===== config.mk =====
export PLATFORM = ihp-sg13g2
export DESIGN_NAME = ram_stream_reader
export DESIGN_NICKNAME = d
export VERILOG_FILES = /design/src/rtl/ram_rd_pkg.sv /design/src/rtl/ram_rd_buf.sv /design/src/rtl/ram_stream_reader.sv
export SDC_FILE = /design/constraint.sdc
export NUM_CORES = 1
export LEC_CHECK = 0
export BUFFER_PORTS_ARGS = -buffer_cell sg13g2_buf_4
export CAP_MARGIN = 20
export CORE_ASPECT_RATIO = 0.8
export CORE_MARGIN = 18
export CORE_UTILIZATION = 52
export CTS_BUF_LIST = sg13g2_buf_2 sg13g2_buf_4 sg13g2_buf_8
export CTS_CLUSTER_DIAMETER = 120
export DETAILED_ROUTE_END_ITERATION = 7
export PLACE_DENSITY = 0.8
export SLEW_MARGIN = 20
export SYNTH_ARGS = -nofsm -noshare
export SYNTH_HDL_FRONTEND = slang
export SYNTH_SLANG_ARGS = --single-unit

===== constraint.sdc =====
create_clock -name clk -period 1.2 [get_ports clk]
set_input_delay 0.18 -clock clk [delete_from_list [all_inputs] [get_ports clk]]
set_output_delay 0.18 -clock clk [all_outputs]
set_load 0.02 [all_outputs]

===== src/rtl/ram_rd_pkg.sv =====
// Shared types and constants for the RAM stream reader.
package ram_rd_pkg;

    // Output buffer depth. Two entries are enough to cover the RAM's
    // one-cycle read latency at full throughput.
    localparam int BUF_DEPTH = 2;

    typedef enum logic [1:0] {
        IDLE = 2'd0,
        RUN  = 2'd1,
        DONE = 2'd2
    } state_t;

endpackage


===== src/rtl/ram_rd_buf.sv =====
// Two-entry synchronous FIFO holding read words until the consumer takes them.
module ram_rd_buf
    import ram_rd_pkg::*;
#(
    parameter int DATA_W = 32,
    localparam int CNT_W = $clog2(BUF_DEPTH + 1)
) (
    input  logic              clk,
    input  logic              rst_n,
    input  logic              push,
    input  logic [DATA_W-1:0] push_data,
    input  logic              pop,
    output logic [CNT_W-1:0]  count,
    output logic [DATA_W-1:0] head
);

    logic [DATA_W-1:0] mem [BUF_DEPTH];
    logic              wr_ptr;
    logic              rd_ptr;
    logic [CNT_W-1:0]  count_q;

    // Storage, pointers and occupancy. The issue logic upstream guarantees
    // that a push never arrives while the buffer is full.
    always_ff @(posedge clk) begin
        if (!rst_n) begin
            // NOTE: the two storage entries are reset as well, because the
            // head word drives the stream data output and must read 0 after reset.
            for (int i = 0; i < BUF_DEPTH; i++) begin
                mem[i] <= '0;
            end
            wr_ptr  <= 1'b0;
            rd_ptr  <= 1'b0;
            count_q <= '0;
        end else begin
            if (push) begin
                mem[wr_ptr] <= push_data;
                wr_ptr      <= ~wr_ptr;
            end
            if (pop) begin
                rd_ptr <= ~rd_ptr;
            end
            case ({push, pop})
                2'b10:   count_q <= count_q + CNT_W'(1);
                2'b01:   count_q <= count_q - CNT_W'(1);
                default: count_q <= count_q;
            endcase
        end
    end

    assign count = count_q;
    assign head  = mem[rd_ptr];

endmodule


===== src/rtl/ram_stream_reader.sv =====
// Walks a contiguous address range on an SDP RAM read port and presents the
// words as a valid/ready stream with a last marker.
module ram_stream_reader
    import ram_rd_pkg::*;
#(
    parameter int DATA_W = 32,
    parameter int DEPTH  = 256,
    localparam int AW    = $clog2(DEPTH)
) (
    input  logic              clk,
    input  logic              rst_n,
    input  logic              start_i,
    input  logic [AW-1:0]     base_addr_i,
    input  logic [AW:0]       len_i,
    output logic              busy_o,
    output logic              done_o,
    output logic              ren_o,
    output logic [AW-1:0]     raddr_o,
    input  logic [DATA_W-1:0] rdata_i,
    output logic              m_valid_o,
    output logic [DATA_W-1:0] m_data_o,
    output logic              m_last_o,
    input  logic              m_ready_i
);

    localparam int CNT_W = $clog2(BUF_DEPTH + 1);

    state_t           state_q;
    state_t           state_d;
    logic [AW:0]      issue_cnt_q;   // reads still to be issued
    logic [AW:0]      beat_cnt_q;    // beats still to be delivered
    logic [AW-1:0]    addr_q;
    logic             inflight_q;    // a read was issued last cycle
    logic [CNT_W-1:0] buf_count;
    logic             pop;
    logic [2:0]       occupancy;

    assign pop       = m_valid_o & m_ready_i;
    assign m_valid_o = (buf_count != '0);
    assign m_last_o  = m_valid_o && (beat_cnt_q == (AW+1)'(1));
    assign raddr_o   = addr_q;

    // Words that will be held or pending once this cycle's pop completes.
    // A new read is issued only if it still fits in the buffer.
    assign occupancy = 3'(inflight_q) + 3'(buf_count) - 3'(pop);

    // State register.
    always_ff @(posedge clk) begin
        if (!rst_n) begin
            state_q <= IDLE;
        end else begin
            state_q <= state_d;
        end
    end

    // Next-state, status outputs and read issue.
    always_comb begin
        // NOTE: every output of this block gets a default here so that no
        // path through the case statement can leave one unassigned (latch).
        state_d = state_q;
        busy_o  = 1'b0;
        done_o  = 1'b0;
        ren_o   = 1'b0;
        case (state_q)
            IDLE: begin
                if (start_i) begin
                    state_d = (len_i == '0) ? DONE : RUN;
                end
            end
            RUN: begin
                busy_o = 1'b1;
                ren_o  = (issue_cnt_q != '0) && (occupancy < 3'd2);
                if (pop && (beat_cnt_q == (AW+1)'(1))) begin
                    state_d = DONE;
                end
            end
            DONE: begin
                done_o  = 1'b1;
                state_d = IDLE;
            end
            default: state_d = IDLE;
        endcase
    end

    // Transfer counters, read address and in-flight flag.
    always_ff @(posedge clk) begin
        if (!rst_n) begin
            issue_cnt_q <= '0;
            beat_cnt_q  <= '0;
            addr_q      <= '0;
            inflight_q  <= 1'b0;
        end else begin
            inflight_q <= ren_o;
            if (state_q == IDLE && start_i) begin
                issue_cnt_q <= len_i;
                beat_cnt_q  <= len_i;
                addr_q      <= base_addr_i;
            end else begin
                if (ren_o) begin
                    issue_cnt_q <= issue_cnt_q - (AW+1)'(1);
                    addr_q      <= addr_q + AW'(1);
                end
                if (pop) begin
                    beat_cnt_q <= beat_cnt_q - (AW+1)'(1);
                end
            end
        end
    end

    // Read data arrives one cycle after ren_o and goes straight into the buffer.
    ram_rd_buf #(
        .DATA_W (DATA_W)
    ) u_buf (
        .clk       (clk),
        .rst_n     (rst_n),
        .push      (inflight_q),
        .push_data (rdata_i),
        .pop       (pop),
        .count     (buf_count),
        .head      (m_data_o)
    );

endmodule


---- Word level (Yosys, flattened, before mapping) ----
Memories as Yosys holds them, arrays and structs flattened. A register that Yosys moved wholly into a read port is not among the register bits.
Cells that the tools add are included.
storage, ports and cells
  bits in registers ....................... 33
  RAM bits ................................ 64
  input bits .............................. 53
  output and inout bits ................... 45
  word-level logic and storage cells ...... 63
  memories ................................ 1
cells by class
  add/subtract/negate cells ............... 7
  $lt $le $gt $ge ......................... 1
  equality and inequality tests ........... 7
  muxes and demuxes ....................... 23
  bitwise operators ....................... 3
  reduce and logical (&&, ||, !) cells .... 13
memories
  memory     depth  width  read ports  clocked after memory_dff  write ports  line              RTL
  u_buf.mem  2      32     1           1                         2            ram_rd_buf.sv:17  logic [DATA_W-1:0] mem [BUF_DEPTH];
operator list
  cell                   number
  $mux W9                4
  $mux W32               1
  $reduce_or A32 Y1      1
  $sub A9 B1 Y9 const B  2
  $mux W8                2
  $mux W1                11
  $eq A9 B1 Y1 const B   1
  $logic_not A9 Y1       1
  $reduce_bool A9 Y1     1
  $add A8 B1 Y8 const B  1
  $pmux W2 S2            2
  $reduce_bool A2 Y1     4
  $mux W2                3
  $eq A2 B1 Y1 const B   2
  $eq A2 B2 Y1 const B   2
  $logic_and A1 B1 Y1    4
  $ne A2 B2 Y1 const B   2
  $add A1 B2 Y3          1
  $lt A3 B2 Y1 const B   1
  $sub A3 B1 Y3          1
  $add A2 B1 Y2 const B  1
  $logic_not A2 Y1       1
  $not A1 Y1             2
  $reduce_and A2 Y1      1
  2 further kinds        2

---- Longest topological paths before layout ----
Gate-level depths: netlist (run 1).
  depth after elaboration ................. 8
  gate-level depth with buffers ........... 7
  depth with buffers taken out ............ 5

---- Hierarchy ----
Synthesis (run 1) repeated with hierarchy kept, for this count alone.
second synthesis, totals
  cell total of the unflattened synthesis .. 505
  area, all modules ....................... 9298.8 um^2
by module, submodules not included
  module             times used  cells an instance  area each (um^2)  sequential area each (um^2)
  ram_rd_buf         1           306                6185.3            3380.2
  ram_stream_reader  1           199                3113.5            1420.7

---- Least setup slack after synthesis (run 1) ----
OpenSTA, ideal clock, no wires.
  path kind ............................... flip-flop to flip-flop
  start point ............................. reg issue_cnt_q[0]
  end point ............................... reg addr_q[4], in the netlist raddr_o[4]
  library setup time ...................... 0.138 ns
  arrival time ............................ 1.083 ns
  required time ........................... 1.062 ns
  path slack .............................. -0.021 ns
  cell stages (with the launch flop) ...... 8
  buffers on the path ..................... 2
  period minus slack after synthesis ...... 1.221 ns
  path through ............................ dfrbpq_1 -> or4_1 -> nor4_2 -> a221oi_1 -> buf_4 -> buf_8 -> mux2_1 -> a221oi_1
between the ends
  word-level cells in the longest chain between the ends .. 4
ends and longest elaborated chain
  item                                 line                      RTL
  start, declared                      ram_stream_reader.sv:30   logic [AW:0] issue_cnt_q;
  start signal, assigned               ram_stream_reader.sv:95   issue_cnt_q <= len_i;
  start signal, assigned               ram_stream_reader.sv:100  issue_cnt_q <= issue_cnt_q - (AW+1)'(1);
  $reduce_bool A9 Y1                   ram_stream_reader.sv:72   ren_o = (issue_cnt_q != '0) && (occupancy < 3'd2);
  $logic_and A1 B1 Y1                  ram_stream_reader.sv:72
  $mux W1                              ram_stream_reader.sv:64   case (state_q)
  $reduce_bool A2 Y1 (no source line)  --
  end signal, assigned                 ram_stream_reader.sv:97   addr_q <= base_addr_i;
  end signal, assigned                 ram_stream_reader.sv:101  addr_q <= addr_q + AW'(1);
  end, declared                        ram_stream_reader.sv:32   logic [AW-1:0] addr_q;
No other way between the ends.
A chain may end at the register's enable or synchronous reset.

---- Worst setup path after layout (run 1) ----
  start point ............................. reg issue_cnt_q[0]
  end point ............................... reg addr_q[1], in the netlist raddr_o[1]
Same word-level chain as after synthesis.

==> results of run 1 <==
per-stage QoR:
| stage | area [µm²] | hold WS (ps) | power [mW] | setup TNS [ps] | cells |
|---|---|---|---|---|---|
| after floorplan | 9550 | 267 | 5.32 | -27.8 | 620 |
| after global placement | 11300 | 276 | 5.73 | -244 | 756 |
| after detailed placement | 11300 | 281 | 5.76 | -635 | 756 |
| after CTS | 11900 | 110 | 7.76 | -1030 | 799 |
| after global routing | 12000 | 104 | 8.04 | -3500 | 802 |
| final | 12000 | 127 | 7.77 | -2190 | 802 |
worst register-to-register path, stage delays in order (launching register included):
cell and delay (ps):
dfrbpq_2 190, or4_1 240, nor4_2 130, a221oi_1 140, buf_2 130, buf_2 110, mux2_1 160, a221oi_1 180
how the worst max path moves through the flow:
stage                                start                     endpoint
2_1_floorplan  issue_cnt_q[0]$_SDFFE_PN0P_      raddr_o[4]$_SDFFE_PN0P_
3_3_place_gp                     m_ready_i      raddr_o[4]$_SDFFE_PN0P_
3_5_place_dp                     m_ready_i      raddr_o[1]$_SDFFE_PN0P_
4_1_cts        issue_cnt_q[1]$_SDFFE_PN0P_                        ren_o
5_1_grt        issue_cnt_q[0]$_SDFFE_PN0P_  issue_cnt_q[2]$_SDFFE_PN0P_
6_report       issue_cnt_q[0]$_SDFFE_PN0P_      raddr_o[1]$_SDFFE_PN0P_
state kept, by name, summed over array words and instances, names as in the netlist, named ones only:
| name | flops |
|---|---|
| u_buf.rd_ptr | 1 |
| inflight_q | 1 |
| u_buf.mem | 64 |
| raddr_o | 8 |
| issue_cnt_q | 9 |
| u_buf.wr_ptr | 1 |
| u_buf.count | 2 |
| beat_cnt_q | 9 |
| state_q | 2 |
cell usage after synthesis (all sizes together):
cell type	instances
dfrbpq	98
inv	88
o21ai	49
nand3	45
a22oi	38
buf	37
mux2	37
a21oi	19
nor2	19
nor3	13
nand2	9
a221oi	8
and2	8
nand4	8
or2	7
nor4	6
xnor2	6
nor2b	5
and3	4
and4	4
or4	4
nand2b	3
nand3b	3
a21o	2
or3	1
tiehi	1
xor2	1
area by class of cell:
type | count | area [µm²]
multi-input cells | 299 | 3320
fillers | 737 | 4470
clock buffers | 17 | 401
clock inverters | 14 | 76.2
flip-flops and latches | 98 | 4810
tie cells | 98 | 711
inverters | 88 | 479
repair buffers | 188 | 2230
cells by family after synthesis:
kind of cell              count (synthesis)  share of synthesized area, %
and+or+nand+nor                         139                          14.9
buffers and inverters                   125                          8.78
AOI/OAI and AO/OA                       116                          13.2
DFF                                      98                          54.3
muxes                                    37                          7.59
xor gates and xnor gates                  7                          1.15
other                                     1                        0.0820
layer usage:
layer / vias up / routed length [µm] / part of all wire, %
Metal1: 2325 / - / -
Metal2: 2018 / 9720 / 52
Metal3: 136 / 8120 / 44
Metal4: 4 / 677 / 3.7
Metal5: - / 6 / 0.032
power by group:
part | internal, mW | switching (mW)
clock network | 1.07 | 0.857
logic | 0.524 | 0.565
registers | 4.67 | 0.0883
timing repair:
item,4_1_cts,5_1_grt
pin swaps,10,7
resized for setup,14,18
hold buffers,0,0
endpoints found under the hold margin,0,0
setup buffers,13,9
setup endpoints to repair,35,45
==> impl_metrics.env, run 1 <==
export IMPL_rr_startpoint="issue_cnt_q[0]$_SDFFE_PN0P_"
export IMPL_post_synth_main_area_contributors="dfrbpq_1, mux2_1, inv_1, o21ai_1, a22oi_1"
export IMPL_crit_path_max_fanout=5
export IMPL_vdd_ir_drop_worst_uv=9590
export IMPL_top_cell_type_s_share_of_synthesized_area_pct=54.3
export IMPL_rsz0062_at_grt="yes"
export IMPL_synth_seq_cells=98
export IMPL_synth_lib_cells_used_distinct=31
export IMPL_ctsHtreeMaxLevel=4
export IMPL_place_hpwl_um=14200
export IMPL_worst_setup_path_start_kind="flop"
export IMPL_number_of_nets_with_antenna_violations_after_routing=0
export IMPL_finalWorstSetupSlack_ps=-221
export IMPL_initial_core_utilization_pct=53.7
export IMPL_syn_instance_count=523
export IMPL_floorplan_die_width_um=182
export IMPL_hold_path_end="u_buf.mem[0][15]$_SDFFCE_PN0P_"
export IMPL_via_count=4483
export IMPL_achievable_frequency_mhz=704
export IMPL_finalClockSkew_ps=4.21
export IMPL_clk_transition_reported_paths_ps=30
export IMPL_grt_pass1_vias=4617
export IMPL_setup_reg_to_reg_worst_slack_ps=-220
export IMPL_critical_path_class="flop to flop"
export IMPL_netlist_area_mm2=0.00885
export IMPL_fanout_violations=1
export IMPL_finalSetupViolCount=15
export IMPL_slowest_delay_ps=240
export IMPL_cpLargestDelayFamily="simple AND/OR/NAND/NOR gates"
export IMPL_power_density_mw_per_mm2=646
export IMPL_slew_headroom_pct=91.7
export IMPL_worst_pin_slew_ps=209
export IMPL_post_route_cells_drive_above_1_share_pct=19.5
export IMPL_mean_area_per_synthesized_cell_um2=16.9
export IMPL_route_final_wire_length_um=18500
export IMPL_gr_max_usage_layer="Metal2"
export IMPL_firstDrtPassIters=4
export IMPL_first_iteration_detailed_routing_drc_count=244
export IMPL_report_final_hold_viol_count=0
export IMPL_tap_cells=0
export IMPL_dieHeight_um=153
export IMPL_ff2ff_path_depth=7
export IMPL_grt_util_all_layers_pct=9.02
export IMPL_timing_critical_path_arrival_ps=1490
export IMPL_gr_layer_usage_metal3_pct=14.1
export IMPL_port_buffers=97
export IMPL_ctsRootBufferMaster="buf_8"
export IMPL_globalRoute_totalOverflow=0
export IMPL_cts_sinks=98
export IMPL_fin_nets=843
export IMPL_row_count=30
export IMPL_shortest_clock_period_the_worst_path_allows_after_layout_ps=1420
export IMPL_violations_in_the_final_reports="max-fanout violations, negative setup slack"
export IMPL_synth_warning_count=1
export IMPL_cts_path_max_buffers=2
export IMPL_routed_length_per_placed_instance_um=23.1
export IMPL_postLayoutCoreUtil_pct=72.9
export IMPL_worst_skew_pair_late_latency_ps=230
export IMPL_worst_endpoint_required_ps=1270
export IMPL_cts_tree="done"
export IMPL_layout_common_cells="inv_1, tiehi, buf_4, dfrbpq_1, buf_1"
export IMPL_synth_seq_area_share_pct=54.3
export IMPL_final_min_period_over_clock_period_pct=118
export IMPL_gr_layer_usage_metal4_pct=0.341
export IMPL_floorplan_die_area_mm2=0.0278
export IMPL_grt_antenna_before_repair=0
export IMPL_worstPathBufferInverterCount=2
export IMPL_timing_rr_end="raddr_o[1]$_SDFFE_PN0P_"
export IMPL_post_drt_via_cell_ratio=5.59
export IMPL_clock_buffer_count_from_cts=17
export IMPL_power_leakage_nw=364
export IMPL_cp_depth=7
export IMPL_synth_largest_area_cell="dfrbpq_1"
export IMPL_timing_final_max_slew_violations=0
export IMPL_routabilityCongestion=0.552
export IMPL_pin_count=98
export IMPL_worst_hold_path_type="input port to flop"
export IMPL_cp_end_kind="flop"
export IMPL_global_route_wire_length_before_repair_um=29100
export IMPL_placement_setup_worst_slack_ps=-109
export IMPL_outcome="finished with violations"
export IMPL_synthToLayoutAreaGrowth_pct=35.9
export IMPL_antennaDiodeCount=0
export IMPL_min_delay_start="rdata_i[15]"
export IMPL_path_cells="or4_1 > nor4_2 > a221oi_1 > buf_2 > buf_2 > mux2_1 > a221oi_1"
export IMPL_placeableCoreArea_mm2=0.0165
export IMPL_hold_path_cells=3
export IMPL_layout_commonest_cell="inv_1"
export IMPL_drv_max_cap_violation_count=0
export IMPL_slowest_stage="or4_1"
export IMPL_drc_errors=0
export IMPL_groute_layer_metal2_usage_pct=22.7
export IMPL_maximum_number_of_pins_on_one_net_before_global_route_repair=17
Power figures use the tool's default switching activity.
==> run 2, diff against run 1 <==
--- a/config.mk
+++ b/config.mk
@@ -5,15 +5,15 @@
 export SDC_FILE = /design/constraint.sdc
 export NUM_CORES = 1
 export LEC_CHECK = 0
+export ABC_AREA = 1
 export BUFFER_PORTS_ARGS = -buffer_cell sg13g2_buf_4
 export CAP_MARGIN = 20
 export CORE_ASPECT_RATIO = 0.8
 export CORE_MARGIN = 18
-export CORE_UTILIZATION = 52
+export CORE_UTILIZATION = 25
 export CTS_BUF_LIST = sg13g2_buf_2 sg13g2_buf_4 sg13g2_buf_8
 export CTS_CLUSTER_DIAMETER = 120
 export DETAILED_ROUTE_END_ITERATION = 7
-export PLACE_DENSITY = 0.8
 export SLEW_MARGIN = 20
 export SYNTH_ARGS = -nofsm -noshare
 export SYNTH_HDL_FRONTEND = slang
==> run 2 against run 1 <==
Compared with the run above:
- the run still ends with max-fanout violations, negative setup slack unresolved
- clock skew rose by 0.63 ps
- count of clock-buffer cells in the layout unchanged
- sequential share of layout area decreased by 2.1 points
- hold slack got worse by 18 ps
- synthesized cell count grew 18%
- critical endpoint is now ren_o
- highest routed layer is now Metal4
==> impl_metrics.env, run 2 <==
export IMPL_ctsRootBufferMaster="buf_8"
export IMPL_maximum_number_of_pins_on_one_net_before_global_route_repair=17
export IMPL_finalWorstSetupSlack_ps=-116
export IMPL_vdd_ir_drop_worst_uv=11100
export IMPL_largest_reg_flops=64
export IMPL_routabilityCongestion=0.518
export IMPL_critical_path_class="flop to output port"
export IMPL_setup_reg_to_reg_worst_slack_ps=-110
export IMPL_final_min_period_over_clock_period_pct=110
export IMPL_cpLargestDelayFamily="simple AND/OR/NAND/NOR gates"
export IMPL_syn_instance_count=618
export IMPL_first_iteration_detailed_routing_drc_count=155
export IMPL_post_synth_top_count_cell="nand2_1"
export IMPL_rsz0062_at_grt="yes"
export IMPL_dieHeight_um=207
export IMPL_grt_pass1_vias=4826
export IMPL_post_route_cells_drive_above_1_share_pct=21.4
export IMPL_register_containing_the_most_flip_flops_in_the_final_layout="u_buf.mem"
export IMPL_synth_seq_area_share_pct=52.8
export IMPL_synth_lib_cells_used_distinct=31
export IMPL_min_delay_start="rdata_i[18]"
export IMPL_worstPathBufferInverterCount=3
export IMPL_clk_transition_reported_paths_ps=40
export IMPL_row_count=44
export IMPL_layout_common_cells="nand2_1, o21ai_1, inv_1, tiehi, buf_4"
export IMPL_power_density_mw_per_mm2=638
export IMPL_placeableCoreArea_mm2=0.0354
export IMPL_path_cells="nor2_2 > nand4_1 > nor3_2 > nand3_1 > nand2_2 > buf_8 > inv_8 > buf_16"
export IMPL_grt_antenna_before_repair=0
export IMPL_synth_seq_cells=98
export IMPL_shortest_clock_period_the_worst_path_allows_after_layout_ps=1320
export IMPL_cts_path_max_buffers=2
export IMPL_worst_pin_slew_ps=280
export IMPL_dr_wl_metal4_um=173
export IMPL_worst_skew_pair_late_latency_ps=240
export IMPL_fanout_violations=1
export IMPL_post_drt_via_cell_ratio=5.00
export IMPL_worst_setup_path_start_kind="flop"
export IMPL_tap_cells=0
export IMPL_floorplan_die_area_mm2=0.0515
export IMPL_netlist_area_mm2=0.00909
export IMPL_power_leakage_nw=1480
export IMPL_cp_end_kind="output port"
export IMPL_clock_buffer_count_from_cts=17
export IMPL_mean_area_per_synthesized_cell_um2=14.7
export IMPL_floorplan_die_width_um=249
export IMPL_fin_setup_tns_ps=-1450
export IMPL_rr_startpoint="issue_cnt_q[0]$_SDFFE_PN0P_"
export IMPL_violations_in_the_final_reports="max-fanout violations, negative setup slack"
export IMPL_routed_wl_metal3_um=9300
export IMPL_firstDrtPassIters=4
export IMPL_worst_hold_path_type="input port to flop"
export IMPL_routed_length_per_placed_instance_um=21.4
export IMPL_hold_ws_ps=109
export IMPL_largestRegisters="u_buf.mem (64), beat_cnt_q (9), issue_cnt_q (9)"
export IMPL_report_final_hold_viol_count=0
export IMPL_drv_max_cap_violation_count=0
export IMPL_finalSetupViolCount=18
export IMPL_drc_errors=0
export IMPL_count_of_non_filler_cells_in_the_finished_layout=906
export IMPL_antennaDiodeCount=0
export IMPL_crit_path_max_fanout=2
export IMPL_initial_core_utilization_pct=25.7
export IMPL_top_cell_type_s_share_of_synthesized_area_pct=52.8
export IMPL_place_hpwl_um=15200
export IMPL_fin_nets=947
export IMPL_port_buffers=97
export IMPL_slowest_delay_ps=190
export IMPL_finalClockSkew_ps=4.84
export IMPL_via_count=4533
export IMPL_placedCellCount=854
export IMPL_timing_final_max_slew_violations=0
export IMPL_route_final_wire_length_um=19400
export IMPL_grt_util_all_layers_pct=5.11
export IMPL_synth_common_cells="nand2_1, o21ai_1, inv_1, dfrbpq_1, a21oi_1"
export IMPL_number_of_nets_with_antenna_violations_after_routing=0
export IMPL_timing_critical_path_arrival_ps=1140
export IMPL_globalRoute_totalOverflow=0
export IMPL_global_route_wire_length_before_repair_um=30200
export IMPL_post_synth_main_area_contributors="dfrbpq_1, o21ai_1, nand2_1, inv_1, a21oi_1"
export IMPL_nFillCells=2350
export IMPL_synthToLayoutAreaGrowth_pct=39.6
export IMPL_sum_of_routed_wire_segments_on_metal2_um=9960
export IMPL_cts_sinks=98
export IMPL_synth_largest_area_cell="dfrbpq_1"
export IMPL_critical_path_startpoint="issue_cnt_q[0]$_SDFFE_PN0P_"
export IMPL_slowest_stage="dfrbpq_2"
export IMPL_synth_warning_count=1
export IMPL_route_top_layer_used="Metal4"
export IMPL_outcome="finished with violations"
export IMPL_slew_headroom_pct=88.8
export IMPL_cts_tree="done"
export IMPL_synth_flop_cell="dfrbpq_1"
export IMPL_achievable_frequency_mhz=760
export IMPL_worst_endpoint_required_ps=1020
export IMPL_ctsHtreeMaxLevel=4
export IMPL_pin_count=98
-- run 2: changes by cell type after synthesis, sizes merged, moves of 6 or more --
cell    previous run  this run
nand2              9       129
o21ai             49       117
mux2              37         0
a22oi             38         5
nand3             45        18
a21oi             19        40
inv               88       103
nor2              19        33
buf               37        29
a221oi             8         2
-- run 2: kinds of logic (layout without fill, tap and decap cells) --
family | Yosys count | in the layout | share of synthesized area (%)
buffers and inverters | 133 | 324 | 10.0
and+or+nand+nor | 211 | 211 | 18.7
other | 1 | 98 | 0.0798
xor gates and xnor gates | 11 | 11 | 1.76
AOI/OAI and AO/OA | 164 | 164 | 16.6
DFF | 98 | 98 | 52.8
-- run 2: where the power goes --
part	internal [mW]	switching [mW]
Combinational	0.672	0.701
Sequential	4.70	0.0804
Clock	1.07	0.875
Total	6.44	1.66
-- run 2: area by class of cell --
type / count / area (µm²) / share of cell area (%)
Sequential cell: 98 / 4810 / 37.9
Multi-Input combinational cell: 386 / 3420 / 26.9
Timing Repair Buffer: 190 / 2680 / 21.1
Tie cell: 98 / 711 / 5.60
Inverter: 103 / 590 / 4.65
Clock buffer: 17 / 401 / 3.16
Clock inverter: 14 / 76.2 / 0.601
-- run 2: worst min-delay path, cell delays in order --
cell and delay (ps):
buf_4 60, nand2_1 40, o21ai_1 40
-- run 2: final timing paths --
kind / to / cells past startpoint
setup / recovery: ren_o / 8
hold / removal: u_buf.mem[1][18]$_SDFFCE_PN0P_ / 3
setup reg to reg: issue_cnt_q[0]$_SDFFE_PN0P_ / 10
hold reg to reg: u_buf.rd_ptr$_SDFFE_PN0P_ / 1
-- run 2: metal layers --
metal   GRT usage, %  vias up
Metal3          9.12       34
Metal2          11.5     1976
Metal1             -     2523
Metal4             0        0
Metal5             0        -
-- run 2: per-stage QoR --
step / worst slack [ps] / power, mW / utilization (%) / area (µm²)
after global routing: -239 / 8.44 / 35.9 / 12700
final: -116 / 8.10 / 35.9 / 12700
after global placement: 22.3 / 5.98 / 32.6 / 11500
after detailed placement: -12.4 / 6.00 / 32.6 / 11500
after floorplan: 58.3 / 5.52 / - / 9790
after CTS: -170 / 8.08 / 34.7 / 12300
-- run 2: what timing repair did --
| item | 4_1_cts | 5_1_grt |
|---|---|---|
| setup endpoints to repair | 33 | 79 |
| pin swaps | 6 | 19 |
| resized for setup | 27 | 43 |
| setup buffers | 12 | 10 |
| hold buffers | 0 | 0 |
==> run 3, diff against run 2 <==
--- a/config.mk
+++ b/config.mk
@@ -10,10 +10,12 @@
 export CAP_MARGIN = 20
 export CORE_ASPECT_RATIO = 0.8
 export CORE_MARGIN = 18
-export CORE_UTILIZATION = 25
+export CORE_UTILIZATION = 45
 export CTS_BUF_LIST = sg13g2_buf_2 sg13g2_buf_4 sg13g2_buf_8
 export CTS_CLUSTER_DIAMETER = 120
 export DETAILED_ROUTE_END_ITERATION = 7
+export GPL_TIMING_DRIVEN = 0
+export PLACE_DENSITY = 0.7
 export SLEW_MARGIN = 20
 export SYNTH_ARGS = -nofsm -noshare
 export SYNTH_HDL_FRONTEND = slang
==> run 3 against run 2 <==
Compared with the run above:
- the flow still finishes with violations (max-fanout violations, negative setup slack)
- die area shrank 38%
- maximum frequency shrank 2.1%
- clock skew rose by 4.4 ps
- sequential power is essentially flat
- clock power barely moved
- final area is 3.1% higher
- count of clock-buffer cells in the layout is the same
- wire length grew 7.9%
- worst setup slack worse by 28 ps
- first-iteration DRC count is 55% higher
- combinational power up 18%
- power increased by 3.0%
==> impl_metrics.env, run 3 (synthesized netlist as in run 2, its figures left out) <==
export IMPL_number_of_nets_with_antenna_violations_after_routing=0
export IMPL_row_count=33
export IMPL_final_min_period_over_clock_period_pct=112
export IMPL_grt_pass1_vias=5000
export IMPL_route_final_wire_length_um=21000
export IMPL_report_final_hold_viol_count=0
export IMPL_worst_skew_pair_late_latency_ps=240
export IMPL_finalWorstSetupSlack_ps=-144
export IMPL_share_seq_of_total_power_pct=57.5
export IMPL_placed_inst_area_mm2=0.0114
export IMPL_outcome="finished with violations"
export IMPL_clock_buffer_count_from_cts=17
export IMPL_routed_length_per_placed_instance_um=22.6
export IMPL_slew_headroom_pct=90.9
export IMPL_layout_commonest_cell="o21ai_1"
export IMPL_rsz0062_at_grt="yes"
export IMPL_power_switching_mw=1.75
export IMPL_clk_transition_reported_paths_ps=30
export IMPL_post_drt_via_cell_ratio=5.26
export IMPL_cts_tree="done"
export IMPL_global_route_wire_length_before_repair_um=32200
export IMPL_power_share_combinational_pct=19.3
export IMPL_grt_antenna_before_repair=0
export IMPL_worst_setup_path_start_kind="flop"
export IMPL_worst_hold_path_type="input port to flop"
export IMPL_layout_common_cells="o21ai_1, nand2_1, inv_1, buf_4, tiehi"
export IMPL_synthToLayoutAreaGrowth_pct=44.0
export IMPL_floorplan_die_width_um=195
export IMPL_crit_path_max_fanout=2
export IMPL_p_int_mw=6.59
export IMPL_power_density_mw_per_mm2=637
export IMPL_largest_reg_flops=64
export IMPL_globalRoute_totalOverflow=0
export IMPL_antennaDiodeCount=0
export IMPL_vdd_ir_drop_worst_uv=9790
export IMPL_fanout_violations=1
export IMPL_timing_critical_path_arrival_ps=1160
export IMPL_finalClockSkew_ps=9.23
export IMPL_worst_pin_slew_ps=227
export IMPL_swShare_pct=21.0
export IMPL_gr_layer_usage_metal4_pct=0.115
export IMPL_placeableCoreArea_mm2=0.0198
export IMPL_cp_end_kind="output port"
export IMPL_routabilityCongestion=0.544
export IMPL_maximum_number_of_pins_on_one_net_before_global_route_repair=17
export IMPL_shortest_clock_period_the_worst_path_allows_after_layout_ps=1340
export IMPL_gr_layer_usage_metal3_pct=14.3
export IMPL_ctsHtreeMaxLevel=4
export IMPL_finalSetupViolCount=22
export IMPL_initial_core_utilization_pct=46.0
export IMPL_nFillCells=960
export IMPL_floorplan_die_area_mm2=0.0318
export IMPL_fin_nets=967
export IMPL_critical_path_class="flop to output port"
export IMPL_violations_in_the_final_reports="max-fanout violations, negative setup slack"
export IMPL_worst_endpoint_required_ps=1020
export IMPL_groute_layer_metal2_usage_pct=21.4
export IMPL_firstDrtPassIters=4
export IMPL_port_buffers=96
export IMPL_largestRegisters="u_buf.mem (64), beat_cnt_q (9), issue_cnt_q (9)"
export IMPL_via_count=4872
export IMPL_achievable_frequency_mhz=744
export IMPL_fin_area_mm2=0.0131
export IMPL_cts_sinks=98
export IMPL_cts_path_max_buffers=2
export IMPL_register_containing_the_most_flip_flops_in_the_final_layout="u_buf.mem"
export IMPL_postLayoutCoreUtil_pct=66.2
export IMPL_drv_max_cap_violation_count=0
export IMPL_gr_max_usage_layer="Metal2"
export IMPL_pin_count=98
export IMPL_power_leakage_nw=519
export IMPL_drc_errors=0
export IMPL_place_hpwl_um=15200
export IMPL_post_route_cells_drive_above_1_share_pct=25.9
export IMPL_first_iteration_detailed_routing_drc_count=241
export IMPL_tap_cells=0
export IMPL_ctsRootBufferMaster="buf_8"
export IMPL_grt_util_all_layers_pct=8.74
export IMPL_timing_final_max_slew_violations=0
export IMPL_power_clock_fraction_pct=23.2
export IMPL_dieHeight_um=163
## run 3: cell count changes in the layout (fill, tap and decap cells not counted), moves of 4 or more
cell     before  now
buf_2        15   29
nor2_1       27   18
nor2_2        6   15
a21oi_1      37   29
a21oi_2       3   11
buf_4        98  103
inv_1       109  105
inv_2         6   10
## run 3: worst paths after layout
kind	start	endpoint	slack [ps]	cells past startpoint
setup / recovery	issue_cnt_q[1]$_SDFFE_PN0P_	ren_o	-140	9
hold / removal	rdata_i[14]	u_buf.mem[0][14]$_SDFFCE_PN0P_	110	3
setup reg to reg	issue_cnt_q[1]$_SDFFE_PN0P_	raddr_o[0]$_SDFFE_PN0P_	-110	12
hold reg to reg	u_buf.mem[1][5]$_SDFFCE_PN0P_	u_buf.mem[1][5]$_SDFFCE_PN0P_	300	2
## run 3: per-stage QoR
| stage | hold WS, ps | std cells | worst slack [ps] | TNS [ps] | total power, mW |
|---|---|---|---|---|---|
| finish | 109 | 926 | -144 | -1470 | 8.34 |
| global route | 85.9 | 926 | -224 | -3280 | 8.65 |
| CTS | 94.2 | 894 | -195 | -1910 | 8.17 |
| detailed placement | 289 | 842 | -638 | -35050 | 5.99 |
| global placement | 274 | 811 | -95.3 | -1530 | 5.92 |
| floorplan | 263 | 715 | 58.3 | 0 | 5.52 |
## run 3: repair_timing
| item | CTS | global route |
|---|---|---|
| pin swaps | 13 | 25 |
| setup endpoints to repair | 111 | 98 |
| hold buffers | 0 | 0 |
| gates resized for setup | 77 | 64 |
| setup buffers | 24 | 50 |
| gates cloned | 0 | 0 |
## run 3: critical path: stages, from the launching register on
cell	delay [ps]
dfrbpq_2	190
nor2_2	80
nand4_1	100
buf_2	110
nor3_2	90
nand3_1	110
nand2_2	70
buf_8	90
inv_8	30
buf_16	70
## run 3: layout make-up
cell class / instances / area (µm²) / area share (%)
Sequential cell: 98 / 4820 / 36.8
Multi-Input combinational cell: 386 / 3510 / 26.8
Timing Repair Buffer: 181 / 2510 / 19.1
Tie cell: 98 / 711 / 5.43
Inverter: 103 / 597 / 4.56
Buffer: 29 / 474 / 3.62
Clock buffer: 17 / 401 / 3.06
Clock inverter: 14 / 76.2 / 0.582
## run 3: per-layer routing
layer / wire (µm) / vias up
Metal4: 667 / 4
Metal1: - / 2553
Metal3: 9330 / 128
Metal2: 10900 / 2187
Metal5: 40 / -
## run 3: power by group through the flow
stage | logic (mW) | clock network (mW) | registers [mW]
global route | 1.74 | 2.10 | 4.81
finish | 1.61 | 1.94 | 4.79
global placement | 1.10 | 0 | 4.82
detailed placement | 1.16 | 0 | 4.83
CTS | 1.41 | 1.97 | 4.79
floorplan | 0.695 | 0 | 4.83
